<file path="src/rtl/axi_burst_bridge_if.sv">
// AXI4 read/write channel bundle between the burst bridge (master) and the DRAM slave.
interface axi_burst_bridge_if #(
  parameter int unsigned DATA_W     = 64,
  parameter int unsigned AXI_ADDR_W = 17
);
  logic                  AR_VALID;
  logic                  AR_READY;
  logic [AXI_ADDR_W-1:0] AR_ADDR;
  logic [7:0]            AR_LEN;

  logic                  R_VALID;
  logic                  R_READY;
  logic [DATA_W-1:0]     R_DATA;
  logic [1:0]            R_RESP;
  logic                  R_LAST;

  logic                  AW_VALID;
  logic                  AW_READY;
  logic [AXI_ADDR_W-1:0] AW_ADDR;
  logic [7:0]            AW_LEN;

  logic                  W_VALID;
  logic                  W_READY;
  logic [DATA_W-1:0]     W_DATA;
  logic                  W_LAST;

  logic                  B_VALID;
  logic                  B_READY;
  logic [1:0]            B_RESP;

  modport master (
    output AR_VALID, AR_ADDR, AR_LEN,
    input  AR_READY,
    input  R_VALID, R_DATA, R_RESP, R_LAST,
    output R_READY,
    output AW_VALID, AW_ADDR, AW_LEN,
    input  AW_READY,
    output W_VALID, W_DATA, W_LAST,
    input  W_READY,
    input  B_VALID, B_RESP,
    output B_READY
  );

  modport slave (
    input  AR_VALID, AR_ADDR, AR_LEN,
    output AR_READY,
    output R_VALID, R_DATA, R_RESP, R_LAST,
    input  R_READY,
    input  AW_VALID, AW_ADDR, AW_LEN,
    output AW_READY,
    input  W_VALID, W_DATA, W_LAST,
    output W_READY,
    output B_VALID, B_RESP,
    input  B_READY
  );
endinterface

</file>
<file path="src/rtl/axi_burst_bridge.sv">
// Client-to-AXI4 burst bridge: one read or write INCR burst at a time toward DRAM.
// Optional watchdog enabled by defining AXI_BRIDGE_TIMEOUT_EN.
module axi_burst_bridge #(
  parameter int unsigned                  DATA_W      = 64,
  parameter int unsigned                  ADDR_W      = 8,
  parameter int unsigned                  AXI_ADDR_W  = 17,
  parameter logic [AXI_ADDR_W-1:0]        BASE_ADDR   = 17'h10000,
  parameter int unsigned                  BYTE_SHIFT  = 3,
  parameter int unsigned                  LEN_W       = 4,
  parameter int unsigned                  TIMEOUT_CYC = 1024
) (
  input  logic              clk,
  input  logic              rst,
  input  logic              C_in_valid,
  input  logic              C_r_wb,
  input  logic [ADDR_W-1:0] C_addr,
  input  logic [LEN_W-1:0]  C_len,
  input  logic [DATA_W-1:0] C_wdata,
  input  logic              C_wvalid,
  output logic              C_wready,
  output logic [DATA_W-1:0] C_rdata,
  output logic              C_rvalid,
  output logic              C_busy,
  output logic              C_out_valid,
  output logic              C_err,
  axi_burst_bridge_if.master axi
);
  localparam int unsigned CntW = LEN_W + 1;

  typedef enum logic [2:0] {
    StIdle, StRdAddr, StRdData, StWrAddr, StWrData, StWrResp, StDone
  } state_e;

  state_e                r_state, w_state_next;
  logic [AXI_ADDR_W-1:0] r_addr, w_addr_next;
  logic [LEN_W-1:0]      r_len, w_len_next;
  logic [CntW-1:0]       r_cnt, w_cnt_next;
  logic                  r_err, w_err_next;
  logic [DATA_W-1:0]     r_buf, w_buf_next;
  logic                  r_buf_full, w_buf_full_next;
  logic [DATA_W-1:0]     r_rdata, w_rdata_next;
  logic                  r_rvalid, w_rvalid_next;
  logic [AXI_ADDR_W-1:0] w_req_addr;
  logic                  w_last_beat;
  logic                  w_timeout;

  assign w_req_addr  = BASE_ADDR + (AXI_ADDR_W'(C_addr) << BYTE_SHIFT);
  // Beat counter decides the end of a burst; R_LAST is never consulted.
  assign w_last_beat = (r_cnt == {1'b0, r_len});

  assign C_busy   = (r_state != StIdle);
  assign C_rvalid = r_rvalid;
  assign C_rdata  = r_rdata;

`ifdef AXI_BRIDGE_TIMEOUT_EN
  localparam int unsigned WdogW = $clog2(TIMEOUT_CYC + 1);

  logic [WdogW-1:0] r_wdog;
  logic             w_any_hs;
  logic             w_wdog_active;
  logic             w_unused_r_last;

  assign w_unused_r_last = axi.R_LAST;
  assign w_any_hs = (axi.AR_VALID && axi.AR_READY) || (axi.R_VALID && axi.R_READY) ||
                    (axi.AW_VALID && axi.AW_READY) || (axi.W_VALID && axi.W_READY) ||
                    (axi.B_VALID && axi.B_READY);
  assign w_wdog_active = (r_state != StIdle) && (r_state != StDone);
  assign w_timeout     = w_wdog_active && (r_wdog == WdogW'(TIMEOUT_CYC));

  // Watchdog: counts stalled cycles, cleared by any AXI handshake or outside active states.
  always_ff @(posedge clk or posedge rst) begin
    if (rst) begin
      r_wdog <= '0;
    end else if (!w_wdog_active || w_any_hs || w_timeout) begin
      r_wdog <= '0;
    end else begin
      r_wdog <= r_wdog + WdogW'(1);
    end
  end
`else
  logic w_unused_cfg;

  assign w_unused_cfg = axi.R_LAST ^ (TIMEOUT_CYC == 0);
  assign w_timeout    = 1'b0;
`endif

  // Next-state, datapath updates and all bus outputs.
  always_comb begin
    w_state_next    = r_state;
    w_addr_next     = r_addr;
    w_len_next      = r_len;
    w_cnt_next      = r_cnt;
    w_err_next      = r_err;
    w_buf_next      = r_buf;
    w_buf_full_next = r_buf_full;
    w_rvalid_next   = 1'b0;
    w_rdata_next    = '0;
    axi.AR_VALID    = 1'b0;
    axi.AR_ADDR     = '0;
    axi.AR_LEN      = '0;
    axi.R_READY     = 1'b0;
    axi.AW_VALID    = 1'b0;
    axi.AW_ADDR     = '0;
    axi.AW_LEN      = '0;
    axi.W_VALID     = 1'b0;
    axi.W_DATA      = '0;
    axi.W_LAST      = 1'b0;
    axi.B_READY     = 1'b0;
    C_wready        = 1'b0;
    C_out_valid     = 1'b0;
    C_err           = 1'b0;

    if (w_timeout) begin
      // All VALID/READY stay low this cycle; finish with an error.
      w_state_next = StDone;
      w_err_next   = 1'b1;
    end else begin
      unique case (r_state)
        StIdle: begin
          if (C_in_valid) begin
            w_addr_next     = w_req_addr;
            w_len_next      = C_len;
            w_cnt_next      = '0;
            w_err_next      = 1'b0;
            w_buf_next      = '0;
            w_buf_full_next = 1'b0;
            w_state_next    = C_r_wb ? StRdAddr : StWrAddr;
          end
        end
        StRdAddr: begin
          axi.AR_VALID = 1'b1;
          axi.AR_ADDR  = r_addr;
          axi.AR_LEN   = 8'(r_len);
          if (axi.AR_READY) w_state_next = StRdData;
        end
        StRdData: begin
          axi.R_READY = 1'b1;
          if (axi.R_VALID) begin
            w_rvalid_next = 1'b1;
            w_rdata_next  = axi.R_DATA;
            w_cnt_next    = r_cnt + CntW'(1);
            if (axi.R_RESP != 2'b00) w_err_next = 1'b1;
            if (w_last_beat) w_state_next = StDone;
          end
        end
        StWrAddr: begin
          axi.AW_VALID = 1'b1;
          axi.AW_ADDR  = r_addr;
          axi.AW_LEN   = 8'(r_len);
          C_wready     = !r_buf_full;
          if (axi.AW_READY) w_state_next = StWrData;
        end
        StWrData: begin
          C_wready    = !r_buf_full;
          axi.W_VALID = r_buf_full;
          axi.W_DATA  = r_buf_full ? r_buf : '0;
          axi.W_LAST  = r_buf_full && w_last_beat;
          if (r_buf_full && axi.W_READY) begin
            w_buf_full_next = 1'b0;
            w_buf_next      = '0;
            w_cnt_next      = r_cnt + CntW'(1);
            if (w_last_beat) w_state_next = StWrResp;
          end
        end
        StWrResp: begin
          axi.B_READY = 1'b1;
          if (axi.B_VALID) begin
            if (axi.B_RESP != 2'b00) w_err_next = 1'b1;
            w_state_next = StDone;
          end
        end
        StDone: begin
          C_out_valid  = 1'b1;
          C_err        = r_err;
          w_state_next = StIdle;
        end
        default: w_state_next = StIdle;
      endcase

      // Single-entry client write buffer; only loads while empty, so never collides with a drain.
      if (C_wready && C_wvalid) begin
        w_buf_next      = C_wdata;
        w_buf_full_next = 1'b1;
      end
    end
  end

  // State and datapath registers.
  always_ff @(posedge clk or posedge rst) begin
    if (rst) begin
      r_state    <= StIdle;
      r_addr     <= '0;
      r_len      <= '0;
      r_cnt      <= '0;
      r_err      <= 1'b0;
      r_buf      <= '0;
      r_buf_full <= 1'b0;
      r_rdata    <= '0;
      r_rvalid   <= 1'b0;
    end else begin
      r_state    <= w_state_next;
      r_addr     <= w_addr_next;
      r_len      <= w_len_next;
      r_cnt      <= w_cnt_next;
      r_err      <= w_err_next;
      r_buf      <= w_buf_next;
      r_buf_full <= w_buf_full_next;
      r_rdata    <= w_rdata_next;
      r_rvalid   <= w_rvalid_next;
    end
  end
endmodule

</file>
<file path="src/flat_wrapper.sv">
// flat-port wrapper written by rule: the top's interface ports become plain ports
module axi_burst_bridge_flat 
#(
  parameter int unsigned                  DATA_W      = 64,
  parameter int unsigned                  ADDR_W      = 8,
  parameter int unsigned                  AXI_ADDR_W  = 17,
  parameter logic [AXI_ADDR_W-1:0]        BASE_ADDR   = 17'h10000,
  parameter int unsigned                  BYTE_SHIFT  = 3,
  parameter int unsigned                  LEN_W       = 4,
  parameter int unsigned                  TIMEOUT_CYC = 1024
)
  (clk, rst, C_in_valid, C_r_wb, C_addr, C_len, C_wdata, C_wvalid, C_wready, C_rdata, C_rvalid, C_busy, C_out_valid, C_err, axi_AR_VALID, axi_AR_ADDR, axi_AR_LEN, axi_AR_READY, axi_R_VALID, axi_R_DATA, axi_R_RESP, axi_R_LAST, axi_R_READY, axi_AW_VALID, axi_AW_ADDR, axi_AW_LEN, axi_AW_READY, axi_W_VALID, axi_W_DATA, axi_W_LAST, axi_W_READY, axi_B_VALID, axi_B_RESP, axi_B_READY);
  axi_burst_bridge_if #(.DATA_W(DATA_W), .AXI_ADDR_W(AXI_ADDR_W)) axi_i ();
  input  logic clk;
  input  logic rst;
  input  logic C_in_valid;
  input  logic C_r_wb;
  input  logic [ADDR_W-1:0] C_addr;
  input  logic [LEN_W-1:0] C_len;
  input  logic [DATA_W-1:0] C_wdata;
  input  logic C_wvalid;
  output logic C_wready;
  output logic [DATA_W-1:0] C_rdata;
  output logic C_rvalid;
  output logic C_busy;
  output logic C_out_valid;
  output logic C_err;
  output wire logic [$bits(axi_i.AR_VALID)-1:0] axi_AR_VALID;
  output wire logic [$bits(axi_i.AR_ADDR)-1:0] axi_AR_ADDR;
  output wire logic [$bits(axi_i.AR_LEN)-1:0] axi_AR_LEN;
  input wire logic [$bits(axi_i.AR_READY)-1:0] axi_AR_READY;
  input wire logic [$bits(axi_i.R_VALID)-1:0] axi_R_VALID;
  input wire logic [$bits(axi_i.R_DATA)-1:0] axi_R_DATA;
  input wire logic [$bits(axi_i.R_RESP)-1:0] axi_R_RESP;
  input wire logic [$bits(axi_i.R_LAST)-1:0] axi_R_LAST;
  output wire logic [$bits(axi_i.R_READY)-1:0] axi_R_READY;
  output wire logic [$bits(axi_i.AW_VALID)-1:0] axi_AW_VALID;
  output wire logic [$bits(axi_i.AW_ADDR)-1:0] axi_AW_ADDR;
  output wire logic [$bits(axi_i.AW_LEN)-1:0] axi_AW_LEN;
  input wire logic [$bits(axi_i.AW_READY)-1:0] axi_AW_READY;
  output wire logic [$bits(axi_i.W_VALID)-1:0] axi_W_VALID;
  output wire logic [$bits(axi_i.W_DATA)-1:0] axi_W_DATA;
  output wire logic [$bits(axi_i.W_LAST)-1:0] axi_W_LAST;
  input wire logic [$bits(axi_i.W_READY)-1:0] axi_W_READY;
  input wire logic [$bits(axi_i.B_VALID)-1:0] axi_B_VALID;
  input wire logic [$bits(axi_i.B_RESP)-1:0] axi_B_RESP;
  output wire logic [$bits(axi_i.B_READY)-1:0] axi_B_READY;
  assign axi_AR_VALID = axi_i.AR_VALID;
  assign axi_AR_ADDR = axi_i.AR_ADDR;
  assign axi_AR_LEN = axi_i.AR_LEN;
  assign axi_i.AR_READY = axi_AR_READY;
  assign axi_i.R_VALID = axi_R_VALID;
  assign axi_i.R_DATA = axi_R_DATA;
  assign axi_i.R_RESP = axi_R_RESP;
  assign axi_i.R_LAST = axi_R_LAST;
  assign axi_R_READY = axi_i.R_READY;
  assign axi_AW_VALID = axi_i.AW_VALID;
  assign axi_AW_ADDR = axi_i.AW_ADDR;
  assign axi_AW_LEN = axi_i.AW_LEN;
  assign axi_i.AW_READY = axi_AW_READY;
  assign axi_W_VALID = axi_i.W_VALID;
  assign axi_W_DATA = axi_i.W_DATA;
  assign axi_W_LAST = axi_i.W_LAST;
  assign axi_i.W_READY = axi_W_READY;
  assign axi_i.B_VALID = axi_B_VALID;
  assign axi_i.B_RESP = axi_B_RESP;
  assign axi_B_READY = axi_i.B_READY;
  axi_burst_bridge #(.DATA_W(DATA_W), .ADDR_W(ADDR_W), .AXI_ADDR_W(AXI_ADDR_W), .BASE_ADDR(BASE_ADDR), .BYTE_SHIFT(BYTE_SHIFT), .LEN_W(LEN_W), .TIMEOUT_CYC(TIMEOUT_CYC)) u_core (.clk(clk), .rst(rst), .C_in_valid(C_in_valid), .C_r_wb(C_r_wb), .C_addr(C_addr), .C_len(C_len), .C_wdata(C_wdata), .C_wvalid(C_wvalid), .C_wready(C_wready), .C_rdata(C_rdata), .C_rvalid(C_rvalid), .C_busy(C_busy), .C_out_valid(C_out_valid), .C_err(C_err), .axi(axi_i));
endmodule
</file>
<file path="config.mk">
export PLATFORM = asap7
export DESIGN_NAME = axi_burst_bridge_flat
export DESIGN_NICKNAME = d
export VERILOG_FILES = /design/src/rtl/axi_burst_bridge_if.sv /design/src/rtl/axi_burst_bridge.sv /design/src/flat_wrapper.sv
export SDC_FILE = /design/constraint.sdc
export NUM_CORES = 1
export LEC_CHECK = 0
export BUFFER_PORTS_ARGS = -buffer_cell BUFx2_ASAP7_75t_R
export CAP_MARGIN = 20
export CELL_PAD_IN_SITES_DETAIL_PLACEMENT = 1
export CELL_PAD_IN_SITES_GLOBAL_PLACEMENT = 1
export CORE_ASPECT_RATIO = 1.75
export CORE_MARGIN = 1.5
export CORE_UTILIZATION = 31
export CORNER = TC
export DETAILED_ROUTE_END_ITERATION = 10
export PLACE_DENSITY_LB_ADDON = 0.1
export SETUP_SLACK_MARGIN = 15.0
export SLEW_MARGIN = 5
export SYNTH_ARGS = -nofsm -noshare
export SYNTH_HDL_FRONTEND = slang
export SYNTH_SLANG_ARGS = --single-unit
export TNS_END_PERCENT = 20
</file>
<file path="constraint.sdc">
# times in ps, capacitances in fF
create_clock -name clk -period 540 [get_ports clk]
set_input_delay 54 -clock clk [delete_from_list [all_inputs] [get_ports clk]]
set_output_delay 54 -clock clk [all_outputs]
set_load 10 [all_outputs]
</file>
==> results of run 1 <==
cells in the mapped netlist (2+ instances only):
| master | n |
|---|---|
| XNOR2x2 | 4 |
| BUFx3 | 12 |
| OR4x1 | 4 |
| AND2x2 | 6 |
| AND3x1 | 69 |
| DFFASRHQNx1 | 152 |
| BUFx12f | 5 |
| OA21x2 | 76 |
| INVx1 | 77 |
| NAND2x1 | 25 |
| BUFx2 | 53 |
| NOR2x1 | 94 |
| OR3x1 | 4 |
| BUFx6f | 3 |
| XOR2x2 | 2 |
| AO22x1 | 2 |
| OAI21x1 | 71 |
| AOI21x1 | 2 |
| OR2x2 | 4 |
| BUFx4 | 3 |
| AO21x1 | 4 |
registers in the layout, summed over array words and instances, names as in the netlist:
name and count:
u_core.r_buf 64, u_core.r_len 4, u_core.r_buf_full 1, u_core.C_rvalid 1, u_core.r_state 3, u_core.r_cnt 5
u_core.r_addr 9, u_core.r_err 1, u_core.C_rdata 64
cells by family after synthesis:
group	after synthesis	synth area share
buffers and inverters	156	0.100
flip-flops	152	0.546
XOR/XNOR	6	0.00913
AO/OA/AOI/OAI	158	0.166
other	2	0.000830
AND/OR/NAND/NOR	211	0.177
critical path: cells and delay by family, from the launching register on:
kind,cells,cell delay [ps]
buffers and inverters,2,89
DFF,1,103
and+or+nand+nor,3,126
metal layers:
metal | part of all wire | wire length, µm | GRT usage
M2 | 0.36 | 1140 | 0.165
M3 | 0.46 | 1450 | 0.158
M4 | 0.12 | 389 | 0.0488
M5 | 0.049 | 154 | 0.0291
M6 | 0 | 0 | 0
M7 | 0 | 0 | 0
worst max path at each step:
| stage | depth (start not counted) | end | start | slack, ps |
|---|---|---|---|---|
| global placement | 6 | u_core.r_buf[38] | u_core.r_state[2] | 137 |
| finish | 5 | axi_W_DATA[7] | u_core.r_state[2] | 65 |
| detailed placement | 6 | u_core.r_buf[6] | u_core.r_state[2] | 134 |
| global route | 5 | axi_W_DATA[7] | u_core.r_state[2] | 47 |
| floorplan | 1 | u_core.C_rdata[0] | rst | 74 |
| CTS | 5 | axi_W_DATA[8] | u_core.r_state[2] | 60 |
power groups by stage:
stage,logic [mW],registers [mW],clock network (mW)
final,0.735,0.520,0.401
after global routing,0.767,0.528,0.420
after CTS,0.738,0.521,0.410
after detailed placement,0.718,0.527,0
after global placement,0.712,0.525,0
after floorplan,0.636,0.509,0
layout by cell type (no fill, tap or decap), types with 3 or more instances in the layout:
| cell | n |
|---|---|
| BUFx3 | 4 |
| XNOR2x2 | 4 |
| INVx1 | 76 |
| TIEHIx1 | 152 |
| NOR2x1 | 94 |
| OA21x2 | 76 |
| BUFx8 | 3 |
| INVx5 | 5 |
| BUFx16f | 16 |
| OR3x1 | 4 |
| AO21x1 | 4 |
| TIELOx1 | 24 |
| NAND2x1 | 25 |
| OR2x2 | 4 |
| OAI21x1 | 71 |
| CKINVDCx5p33 | 3 |
| BUFx2 | 460 |
| INVx4 | 3 |
| AND3x1 | 69 |
| OR4x1 | 4 |
| AND2x2 | 6 |
| DFFASRHQNx1 | 152 |
| BUFx6f | 6 |
timing repair:
action	4_1_cts	5_1_grt
hold buffers	142	0
endpoints found under the setup margin	0	0
setup buffers	0	0
endpoints found under the hold margin	143	0
stage by stage:
step / total power, mW / instance area [µm²] / util / hold WS, ps
after global routing: 1.71 / 154 / 0.462 / 0.639
final: 1.66 / 154 / 0.462 / 4.07
after floorplan: 1.15 / 113 / - / 56.3
after detailed placement: 1.24 / 136 / 0.407 / 62.7
after global placement: 1.24 / 136 / 0.407 / 61.4
after CTS: 1.67 / 154 / 0.462 / 1.83
area by class of cell:
cell class,count,area (µm²),share of cell area
well taps,178,5.19,0.0337
flip-flops and latches,152,57.6,0.374
multi-input cells,375,37.1,0.241
repair buffers,471,35.0,0.227
tie cells,176,7.70,0.0500
clock buffers,19,5.66,0.0367
inverters,79,3.54,0.0230
clock inverters,13,2.19,0.0142
==> metrics.txt, run 1 <==
gp weighted congestion=0.547; Die Y=27.4 µm; CTS resizes=0; Synth Register Bits=152; critical path required time=486 ps; outcome=finished clean; Post-DP HPWL=approximately 2.3 mm; clk sink count=152; Port Buf Inserts=roughly 320; VDD IR max=3.23 mV; vias in the first global route=8262; Seq/Total Area, Yosys=0.546; post-route clock period utilization=0.879; Clock power frac=0.242; Critical Path AT=421 ps; Die Width=roughly 17 µm; worst r2r src=u_core.r_state[2]; CP Class=reg2out; die area=between 400 and 500 µm²; Net Sw Power=~0.7 mW; Pwr Density=around 11000 nW/µm²; drc violations=0; fraction of layout cells with a size suffix above 1=0.468; cts bufs inserted=17; TritonCTS clock tree=built; Worst setup EP type=primary output; All-Layer GR Usage=0.0814; Clk Latency, worst-skew pair=between 70 and 80 ps; synthesized instance count=685; Synth top area share=0.546; CTS H-tree lvls=4; Ys Warns=1; grt ovf=0; Fin. Hold Viols=0; setup_tns=0 ps; worst-path maximum fanout=32; Clock Root Buffer=BUFx8; worst clock skew=5.99 ps; Final Max Slew Viols=0; Max Cap Viol=0; Initial DRC Count=211; fraction of registers with async set/reset=1.00; Bufs on Longest Clock Path=2; RSZ-0062 raised after global routing=false; drt pass-1 iters=4; ys flop type=DFFASRHQNx1; Leak=112 nW; Final nets=1427; combinational fraction of design power=0.444; clock-pin slew on the worst setup and hold paths=14 ps; largest net degree at the start of global routing=a little under 70; Yosys cell types=34; Setup WS pre-CTS=134 ps; Cell Count, Final, Fillers Out=1463; Via-to-Cell Ratio=5.68; CP Cell Sequence=NOR2x1 > NAND2x1 > BUFx6f > NOR2x1 > BUFx2; Hold Path Class=in2async; Starting Density=0.316; vias=8315; final setup margin=65.3 ps; io pins=344; internal cell power=0.947 mW; core footprint=333 µm²; synthesized cell area=about 110 µm²; setup violators final=0; FP Rows=89; Synth area leader=DFFASRHQNx1; sw frac=0.428; Critical R2R Capture=u_core.r_buf[5]; CP max stage cell=DFFASRHQNx1; n_diodes=0; maximum clock frequency=2110 MHz; reg-to-reg slack, setup=approximately 120 ps; Antenna Nets Post-Route=0; syn avg cell area=0.154 µm²; first-pass GRT wire length=4.75 mm; Worst Setup Start Kind=flip-flop; most used cell, CP=NOR2x1; Slew HR=0.250; synth top area cells=DFFASRHQNx1 (55%), OAI21x1 (7.9%), NOR2x1 (7.8%), OA21x2 (7.4%), AND3x1 (5.7%); sequential fraction of design power=0.314; total wire length=3.14 mm; placed instance count=1289; fin crit period=475 ps; WL per Instance=2.15 µm; fillers=2301; critical path's largest stage delay=just over 100 ps; Slew @ Worst Pin=240 ps; Syn-to-layout area delta=46.1%; worst r2r path cells=6
Power figures use the tool's default switching activity.
==> run 2: changes to the inputs <==
--- a/config.mk
+++ b/config.mk
@@ -5,6 +5,7 @@
 export SDC_FILE = /design/constraint.sdc
 export NUM_CORES = 1
 export LEC_CHECK = 0
+export ABC_AREA = 1
 export BUFFER_PORTS_ARGS = -buffer_cell BUFx2_ASAP7_75t_R
 export CAP_MARGIN = 20
 export CELL_PAD_IN_SITES_DETAIL_PLACEMENT = 1
@@ -20,4 +21,3 @@
 export SYNTH_ARGS = -nofsm -noshare
 export SYNTH_HDL_FRONTEND = slang
 export SYNTH_SLANG_ARGS = --single-unit
-export TNS_END_PERCENT = 20
==> run 2 against run 1 <==
Die area shrank 0.88%. Core utilization grew 0.066 points. Setup slack worse by 15 ps. Routed wire length decreased by 2.0%. Area after synthesis is 1.0% lower. Largest power group unchanged.
==> metrics.txt, run 2 <==
outcome=finished clean (unchanged); Clock power frac=0.248 (was 0.242); All-Layer GR Usage=0.0810 (was 0.0814); fin crit period=490 ps (was 475 ps); gp weighted congestion=0.554 (was 0.547); reg-to-reg slack, setup=126 ps (was 120 ps); Port Buf Inserts=318 (unchanged); synth cell count leaders=DFFASRHQNx1 (152), INVx1 (150), NOR2x1 (106) (was DFFASRHQNx1 (152), NOR2x1 (94), INVx1 (77)); worst-path maximum fanout=30 (was 32); synthesized cell area=104 µm² (was 105 µm²); vias in the first global route=8275 (was 8262); most frequent cell after synthesis=DFFASRHQNx1 (unchanged); Hold Path Class=in2async (unchanged); CP Class=reg2out (unchanged); multi-input logic area=34.4 µm² (was 37.1 µm²); grt ovf=0 (unchanged); sw frac=0.454 (was 0.428); Net Sw Power=0.727 mW (was 0.709 mW); vias=8223 (was 8315); cts bufs inserted=17 (unchanged); Reg area=57.6 µm² (unchanged); sequential fraction of design power=0.327 (was 0.314); leading cell types in the layout, fill and taps excluded=BUFx2 (464), DFFASRHQNx1 (152), TIEHIx1 (152) (was BUFx2 (460), DFFASRHQNx1 (152), TIEHIx1 (152)); Ys Warns=1 (unchanged); placed instance count=1314 (was 1289); postcts setup bufs=0 (unchanged); Post-DP HPWL=2.24 mm (was 2.28 mm); Max Cap Viol=0 (unchanged); critical path required time=486 ps (about the same); synthesized instance count=700 (was 685); internal cell power=0.874 mW (was 0.947 mW); RSZ-0062 raised after global routing=false (unchanged); Yosys cell types=25 (was 34); Cell Count, Final, Fillers Out=1489 (was 1463); worst clock skew=7.98 ps (was 5.99 ps); WL per Instance=2.07 µm (was 2.15 µm); commonest non-fill, non-tap cell in the layout=BUFx2 (unchanged); total wire length=3.08 mm (was 3.14 mm); worst r2r path cells=7 (was 6); first-pass GRT wire length=4.65 mm (was 4.75 mm); VDD IR max=3.54 mV (was 3.23 mV); Critical R2R Capture=u_core.r_buf[36] (was u_core.r_buf[5]); n_diodes=0 (unchanged); Pwr Density=10400 nW/µm² (was 10800 nW/µm²); combinational fraction of design power=0.426 (was 0.444); fraction of registers with async set/reset=1.00 (unchanged); Fin. Hold Viols=0 (unchanged); syn avg cell area=0.149 µm² (was 0.154 µm²); Leak=109 nW (was 112 nW); die area=460 µm² (was 464 µm²); Clk Latency, worst-skew pair=80 ps (was 79 ps); post-route clock period utilization=0.907 (was 0.879); setup violators final=0 (unchanged); Die Width=16.9 µm (about the same); Syn-to-layout area delta=47.2% (was 46.1%); CP endpoint=axi_W_DATA[34] (was axi_W_DATA[7]); Antenna Nets Post-Route=0 (unchanged); synth top area cells=DFFASRHQNx1 (55%), OAI22x1 (8.9%), NOR2x1 (8.9%), INVx1 (6.3%), AND3x1 (5.6%) (was DFFASRHQNx1 (55%), OAI21x1 (7.9%), NOR2x1 (7.8%), OA21x2 (7.4%), AND3x1 (5.7%)); CTS H-tree lvls=4 (unchanged); worst r2r src=u_core.r_state[0] (was u_core.r_state[2]); fillers=2313 (was 2301); io pins=344 (unchanged); ys flop type=DFFASRHQNx1 (unchanged); clock-pin slew on the worst setup and hold paths=13 ps (was 14 ps); core footprint=332 µm² (was 333 µm²); Die Y=27.3 µm (was 27.4 µm); FP Rows=89 (unchanged); drt pass-1 iters=4 (unchanged); largest net degree at the start of global routing=74 (was 69); Initial DRC Count=94 (was 211); Via-to-Cell Ratio=5.52 (was 5.68); drc violations=0 (unchanged); fraction of layout cells with a size suffix above 1=0.407 (was 0.468); Slew HR=0.170 (was 0.250); Starting Density=0.314 (was 0.316); TritonCTS clock tree=built (unchanged); Slew @ Worst Pin=266 ps (was 240 ps); Synth Register Bits=152 (unchanged); Worst Setup SP=u_core.r_state[0] (was u_core.r_state[2]); Synth area leader=DFFASRHQNx1 (unchanged); Clock Root Buffer=BUFx8 (unchanged); clk sink count=152 (unchanged); Worst Setup Start Kind=flip-flop (unchanged); Worst setup EP type=primary output (unchanged); setup_tns=0 ps (unchanged); Synth top area share=0.552 (was 0.546); maximum clock frequency=2040 MHz (was 2110 MHz); Final Max Slew Viols=0 (unchanged); Final nets=1455 (was 1427); Critical Path AT=436 ps (was 421 ps); Bufs on Longest Clock Path=2 (unchanged); Seq/Total Area, Yosys=0.552 (was 0.546)
run 2: changes by cell type in the layout (fill, tap and decap cells not counted), sizes merged, moves of 5 or more:
cell,before,now
NOR2,94,107
NAND2,25,37
OA21,76,16
BUF,490,495
INV,88,159
OAI22,0,64
NAND3,0,9
OAI21,71,8
run 2: cell families (layout without fill, tap and decap cells):
| family | after synthesis | count (layout) | synth area share |
|---|---|---|---|
| AND/OR/NAND/NOR | 231 | 231 | 0.203 |
| buffers and inverters | 217 | 654 | 0.117 |
| flip-flops | 152 | 152 | 0.552 |
| AO/OA/AOI/OAI | 93 | 93 | 0.119 |
| XOR/XNOR | 5 | 5 | 0.00768 |
| other | 2 | 176 | 0.000838 |
run 2: through the flow:
| stage | setup WS (ps) | utilization | power (mW) | hold WS, ps | instance area [µm²] |
|---|---|---|---|---|---|
| global placement | 140 | 0.410 | 1.20 | 57.2 | 136 |
| detailed placement | 138 | 0.410 | 1.20 | 58.0 | 136 |
| global route | 27.8 | 0.462 | 1.66 | 0.829 | 154 |
| CTS | 44.4 | 0.462 | 1.62 | 0.369 | 154 |
| finish | 50.3 | 0.462 | 1.60 | 1.62 | 154 |
| floorplan | 73.6 | - | 1.11 | 56.2 | 112 |
run 2: power by group through the flow:
stage,combinational (mW),sequential (mW),clock (mW)
2_1_floorplan,0.598,0.513,0
3_5_place_dp,0.668,0.532,0
3_3_place_gp,0.667,0.528,0
6_report,0.682,0.523,0.397
4_1_cts,0.688,0.525,0.405
5_1_grt,0.714,0.532,0.414
run 2: worst min path at each step:
stage | cells past startpoint | slack (ps) | end | startpoint
after floorplan | 1 | 56 | u_core.r_buf[0] | u_core.r_buf[0]
final | 3 | 2 | u_core.C_rdata[30] | rst
after detailed placement | 1 | 58 | u_core.r_buf[37] | u_core.r_buf[37]
after global routing | 3 | 0.8 | u_core.C_rdata[24] | axi_R_DATA[24]
after CTS | 3 | 0.4 | u_core.C_rdata[1] | axi_R_DATA[1]
after global placement | 1 | 57 | u_core.r_buf[57] | u_core.r_buf[57]
run 2: area by class of cell:
cell class / count / share of cell area
tie: 176 / 0.0501
multi-input combinational: 329 / 0.224
inverter: 151 / 0.0438
tap: 178 / 0.0338
clock buffer: 22 / 0.0400
sequential: 152 / 0.375
timing repair buffer: 473 / 0.228
clock inverter: 8 / 0.00503
run 2: worst max-delay path, stage by stage (launching register included):
cell and delay, ps:
DFFASRHQNx1 96, AND2x2 44, NAND2x1 23, NOR2x1 24, INVx3 36, BUFx6f 48, NOR2x1 20, BUFx2 39
run 2: what timing repair did:
action	4_1_cts	5_1_grt
setup endpoints to repair	0	0
hold buffers	144	1
gates resized for setup	0	0
hold endpoints to repair	140	6
run 2: routing by layer:
metal	part of all wire	vias up	track usage	routed length, µm
M6	0	0	0	0
M2	0.37	4405	0.164	1140
M4	0.15	130	0.0606	452
M3	0.43	533	0.148	1330
M7	0	-	0	0
M5	0.051	0	0.0307	156
M1	-	3155	-	-
==> run 3: changes to the inputs <==
--- a/config.mk
+++ b/config.mk
@@ -5,7 +5,6 @@
 export SDC_FILE = /design/constraint.sdc
 export NUM_CORES = 1
 export LEC_CHECK = 0
-export ABC_AREA = 1
 export BUFFER_PORTS_ARGS = -buffer_cell BUFx2_ASAP7_75t_R
 export CAP_MARGIN = 20
 export CELL_PAD_IN_SITES_DETAIL_PLACEMENT = 1
@@ -15,7 +14,7 @@
 export CORE_UTILIZATION = 31
 export CORNER = TC
 export DETAILED_ROUTE_END_ITERATION = 10
-export PLACE_DENSITY_LB_ADDON = 0.1
+export PLACE_DENSITY = 0.66
 export SETUP_SLACK_MARGIN = 15.0
 export SLEW_MARGIN = 5
 export SYNTH_ARGS = -nofsm -noshare
==> run 3 against run 2 <==
The run now ends with hold timing unresolved. Worst hold slack worse by 3.8 ps. Routed wire length increased by 2.2%. Register-to-register slack lost 7 ps. Critical path type unchanged. Critical endpoint is now axi_W_DATA[9]. Largest cell class unchanged.
==> metrics.txt, run 3 (synthesis results as in run 1) <==
drt pass-1 iters=3 (was 4); clk sink count=152 (unchanged); Slew @ Worst Pin=244 ps (was 266 ps); Die Y=27.4 µm (was 27.3 µm); cts bufs inserted=17 (unchanged); Leak=113 nW (was 109 nW); Clk Latency, worst-skew pair=81 ps (was 80 ps); Post-DP HPWL=2.31 mm (was 2.24 mm); largest net degree at the start of global routing=80 (was 74); maximum clock frequency=2080 MHz (was 2040 MHz); fin crit period=480 ps (was 490 ps); postcts setup bufs=0 (unchanged); n_diodes=0 (unchanged); grt ovf=0 (unchanged); Initial DRC Count=91 (was 94); Hold Path Class=in2async (unchanged); CP endpoint=axi_W_DATA[9] (was axi_W_DATA[34]); worst clock skew=8.24 ps (was 7.98 ps); setup_tns=0 ps (unchanged); Worst setup EP type=primary output (unchanged); final setup margin=60.0 ps (was 50.3 ps); WL M4=406 µm (was 452 µm); leading cell types in the layout, fill and taps excluded=BUFx2 (459), DFFASRHQNx1 (152), TIEHIx1 (152) (was BUFx2 (464), DFFASRHQNx1 (152), TIEHIx1 (152)); Final nets=1426 (was 1455); Max Cap Viol=0 (unchanged); reg-to-reg slack, setup=120 ps (was 126 ps); core footprint=333 µm² (was 332 µm²); setup violators final=0 (unchanged); Worst Setup Start Kind=flip-flop (unchanged); RSZ-0062 raised after global routing=false (unchanged); gp weighted congestion=0.531 (was 0.554); die area=464 µm² (was 460 µm²); commonest non-fill, non-tap cell in the layout=BUFx2 (unchanged); Port Buf Inserts=318 (unchanged); vias=8481 (was 8223); final instance area=154 µm² (about the same); Clock Root Buffer=BUFx8 (unchanged); failing checks=hold timing; WHS=-2.20 ps (was 1.62 ps); VDD IR max=3.03 mV (was 3.54 mV); worst r2r src=u_core.r_state[2] (was u_core.r_state[0]); clock-pin slew on the worst setup and hold paths=16 ps (was 13 ps); Setup WS pre-CTS=144 ps (was 138 ps); Pwr Density=10800 nW/µm² (was 10400 nW/µm²); TritonCTS clock tree=built (unchanged); Die Width=16.9 µm (about the same); M2 Routed Length=1.06 mm (was 1.14 mm); outcome=finished with violations (was finished clean); critical path required time=486 ps (about the same); Critical R2R Capture=u_core.r_buf[9] (was u_core.r_buf[36]); vias in the first global route=8356 (was 8275); post-route clock period utilization=0.889 (was 0.907); Antenna Nets Post-Route=0 (unchanged); CP Class=reg2out (unchanged); FP Rows=89 (unchanged); first-pass GRT wire length=4.75 mm (was 4.65 mm); area post-placement=136 µm² (about the same); M3 WL=1.49 mm (was 1.33 mm); All-Layer GR Usage=0.0822 (was 0.0810); Bufs on Longest Clock Path=2 (unchanged); CTS H-tree lvls=4 (unchanged); fraction of layout cells with a size suffix above 1=0.467 (was 0.407); fillers=2278 (was 2313); Worst Setup SP=u_core.r_state[2] (was u_core.r_state[0]); worst r2r path cells=6 (was 7); Starting Density=0.316 (was 0.314); Syn-to-layout area delta=46.4% (was 47.2%); Fin. Hold Viols=10 (was 0); Slew HR=0.238 (was 0.170); Final Max Slew Viols=0 (unchanged); worst-path maximum fanout=36 (was 30); total wire length=3.14 mm (was 3.08 mm); WL per Instance=2.15 µm (was 2.07 µm); Critical Path AT=426 ps (was 436 ps); io pins=344 (unchanged); drc violations=0 (unchanged); Via-to-Cell Ratio=5.80 (was 5.52)
run 3: cell types whose count changed in the layout (fill, tap and decap cells not counted), sizes merged, moves of 4 or more:
cell / before / now
INV: 159 / 85
NAND3: 9 / 0
OAI22: 64 / 0
NOR2: 107 / 94
NAND2: 37 / 25
CKINVDC: 0 / 5
OAI21: 8 / 71
OA21: 16 / 76
OR2: 0 / 4
BUF: 495 / 491
run 3: worst min path at each step:
| stage | from | endpoint | slack (ps) | cells after the start |
|---|---|---|---|---|
| 2_1_floorplan | axi_R_DATA[0] | u_core.C_rdata[0] | 56 | 1 |
| 3_3_place_gp | u_core.r_buf_full | u_core.r_buf_full | 63 | 1 |
| 3_5_place_dp | u_core.r_buf_full | u_core.r_buf_full | 63 | 1 |
| 4_1_cts | axi_R_DATA[17] | u_core.C_rdata[17] | 1 | 3 |
| 5_1_grt | axi_R_DATA[18] | u_core.C_rdata[18] | 0.5 | 3 |
| 6_report | rst | u_core.r_buf[52] | -2 | 2 |
run 3: power by group:
group | leakage, nW | internal (mW) | switching (mW)
sequential | 24.2 | 0.425 | 0.0939
clock | 11.1 | 0.252 | 0.165
combinational | 77.4 | 0.283 | 0.451
run 3: layout make-up:
cell class	count	area [µm²]	area share
Sequential cell	152	57.6	0.373
Multi-Input combinational cell	375	37.1	0.241
Timing Repair Buffer	470	34.8	0.226
Tie cell	176	7.70	0.0499
Clock buffer	21	6.09	0.0395
Tap cell	178	5.19	0.0336
Inverter	79	3.54	0.0230
Clock inverter	11	2.25	0.0145
run 3: what timing repair did:
| item | 4_1_cts | 5_1_grt |
|---|---|---|
| endpoints found under the hold margin | 141 | 0 |
| resized for setup | 0 | 0 |
| hold buffers | 141 | 0 |
run 3: per-layer routing:
| layer | GRT usage | part of all wire | vias to the layer above |
|---|---|---|---|
| M2 | 0.157 | 0.34 | 4585 |
| M3 | 0.162 | 0.47 | 565 |
| M5 | 0.0348 | 0.057 | 0 |
| M1 | - | - | 3158 |
| M4 | 0.0508 | 0.13 | 173 |
| M6 | 0 | 0 | 0 |
| M7 | 0 | 0 | - |
run 3: through the flow:
step / total power, mW / hold WS [ps] / cells / util
finish: 1.67 / -2.20 / 1462 / 0.463
CTS: 1.68 / 1.14 / 1462 / 0.463
detailed placement: 1.24 / 63.3 / 1289 / 0.407
floorplan: 1.15 / 56.3 / 859 / -
global placement: 1.24 / 63.1 / 1289 / 0.407
global route: 1.73 / 0.494 / 1462 / 0.463
run 3: worst max-delay path, stage by stage, from the launching register on:
cell and delay, ps:
DFFASRHQNx1 101, NOR2x1 44, NAND2x1 55, BUFx6f 45
NOR2x1 22, BUFx2 40
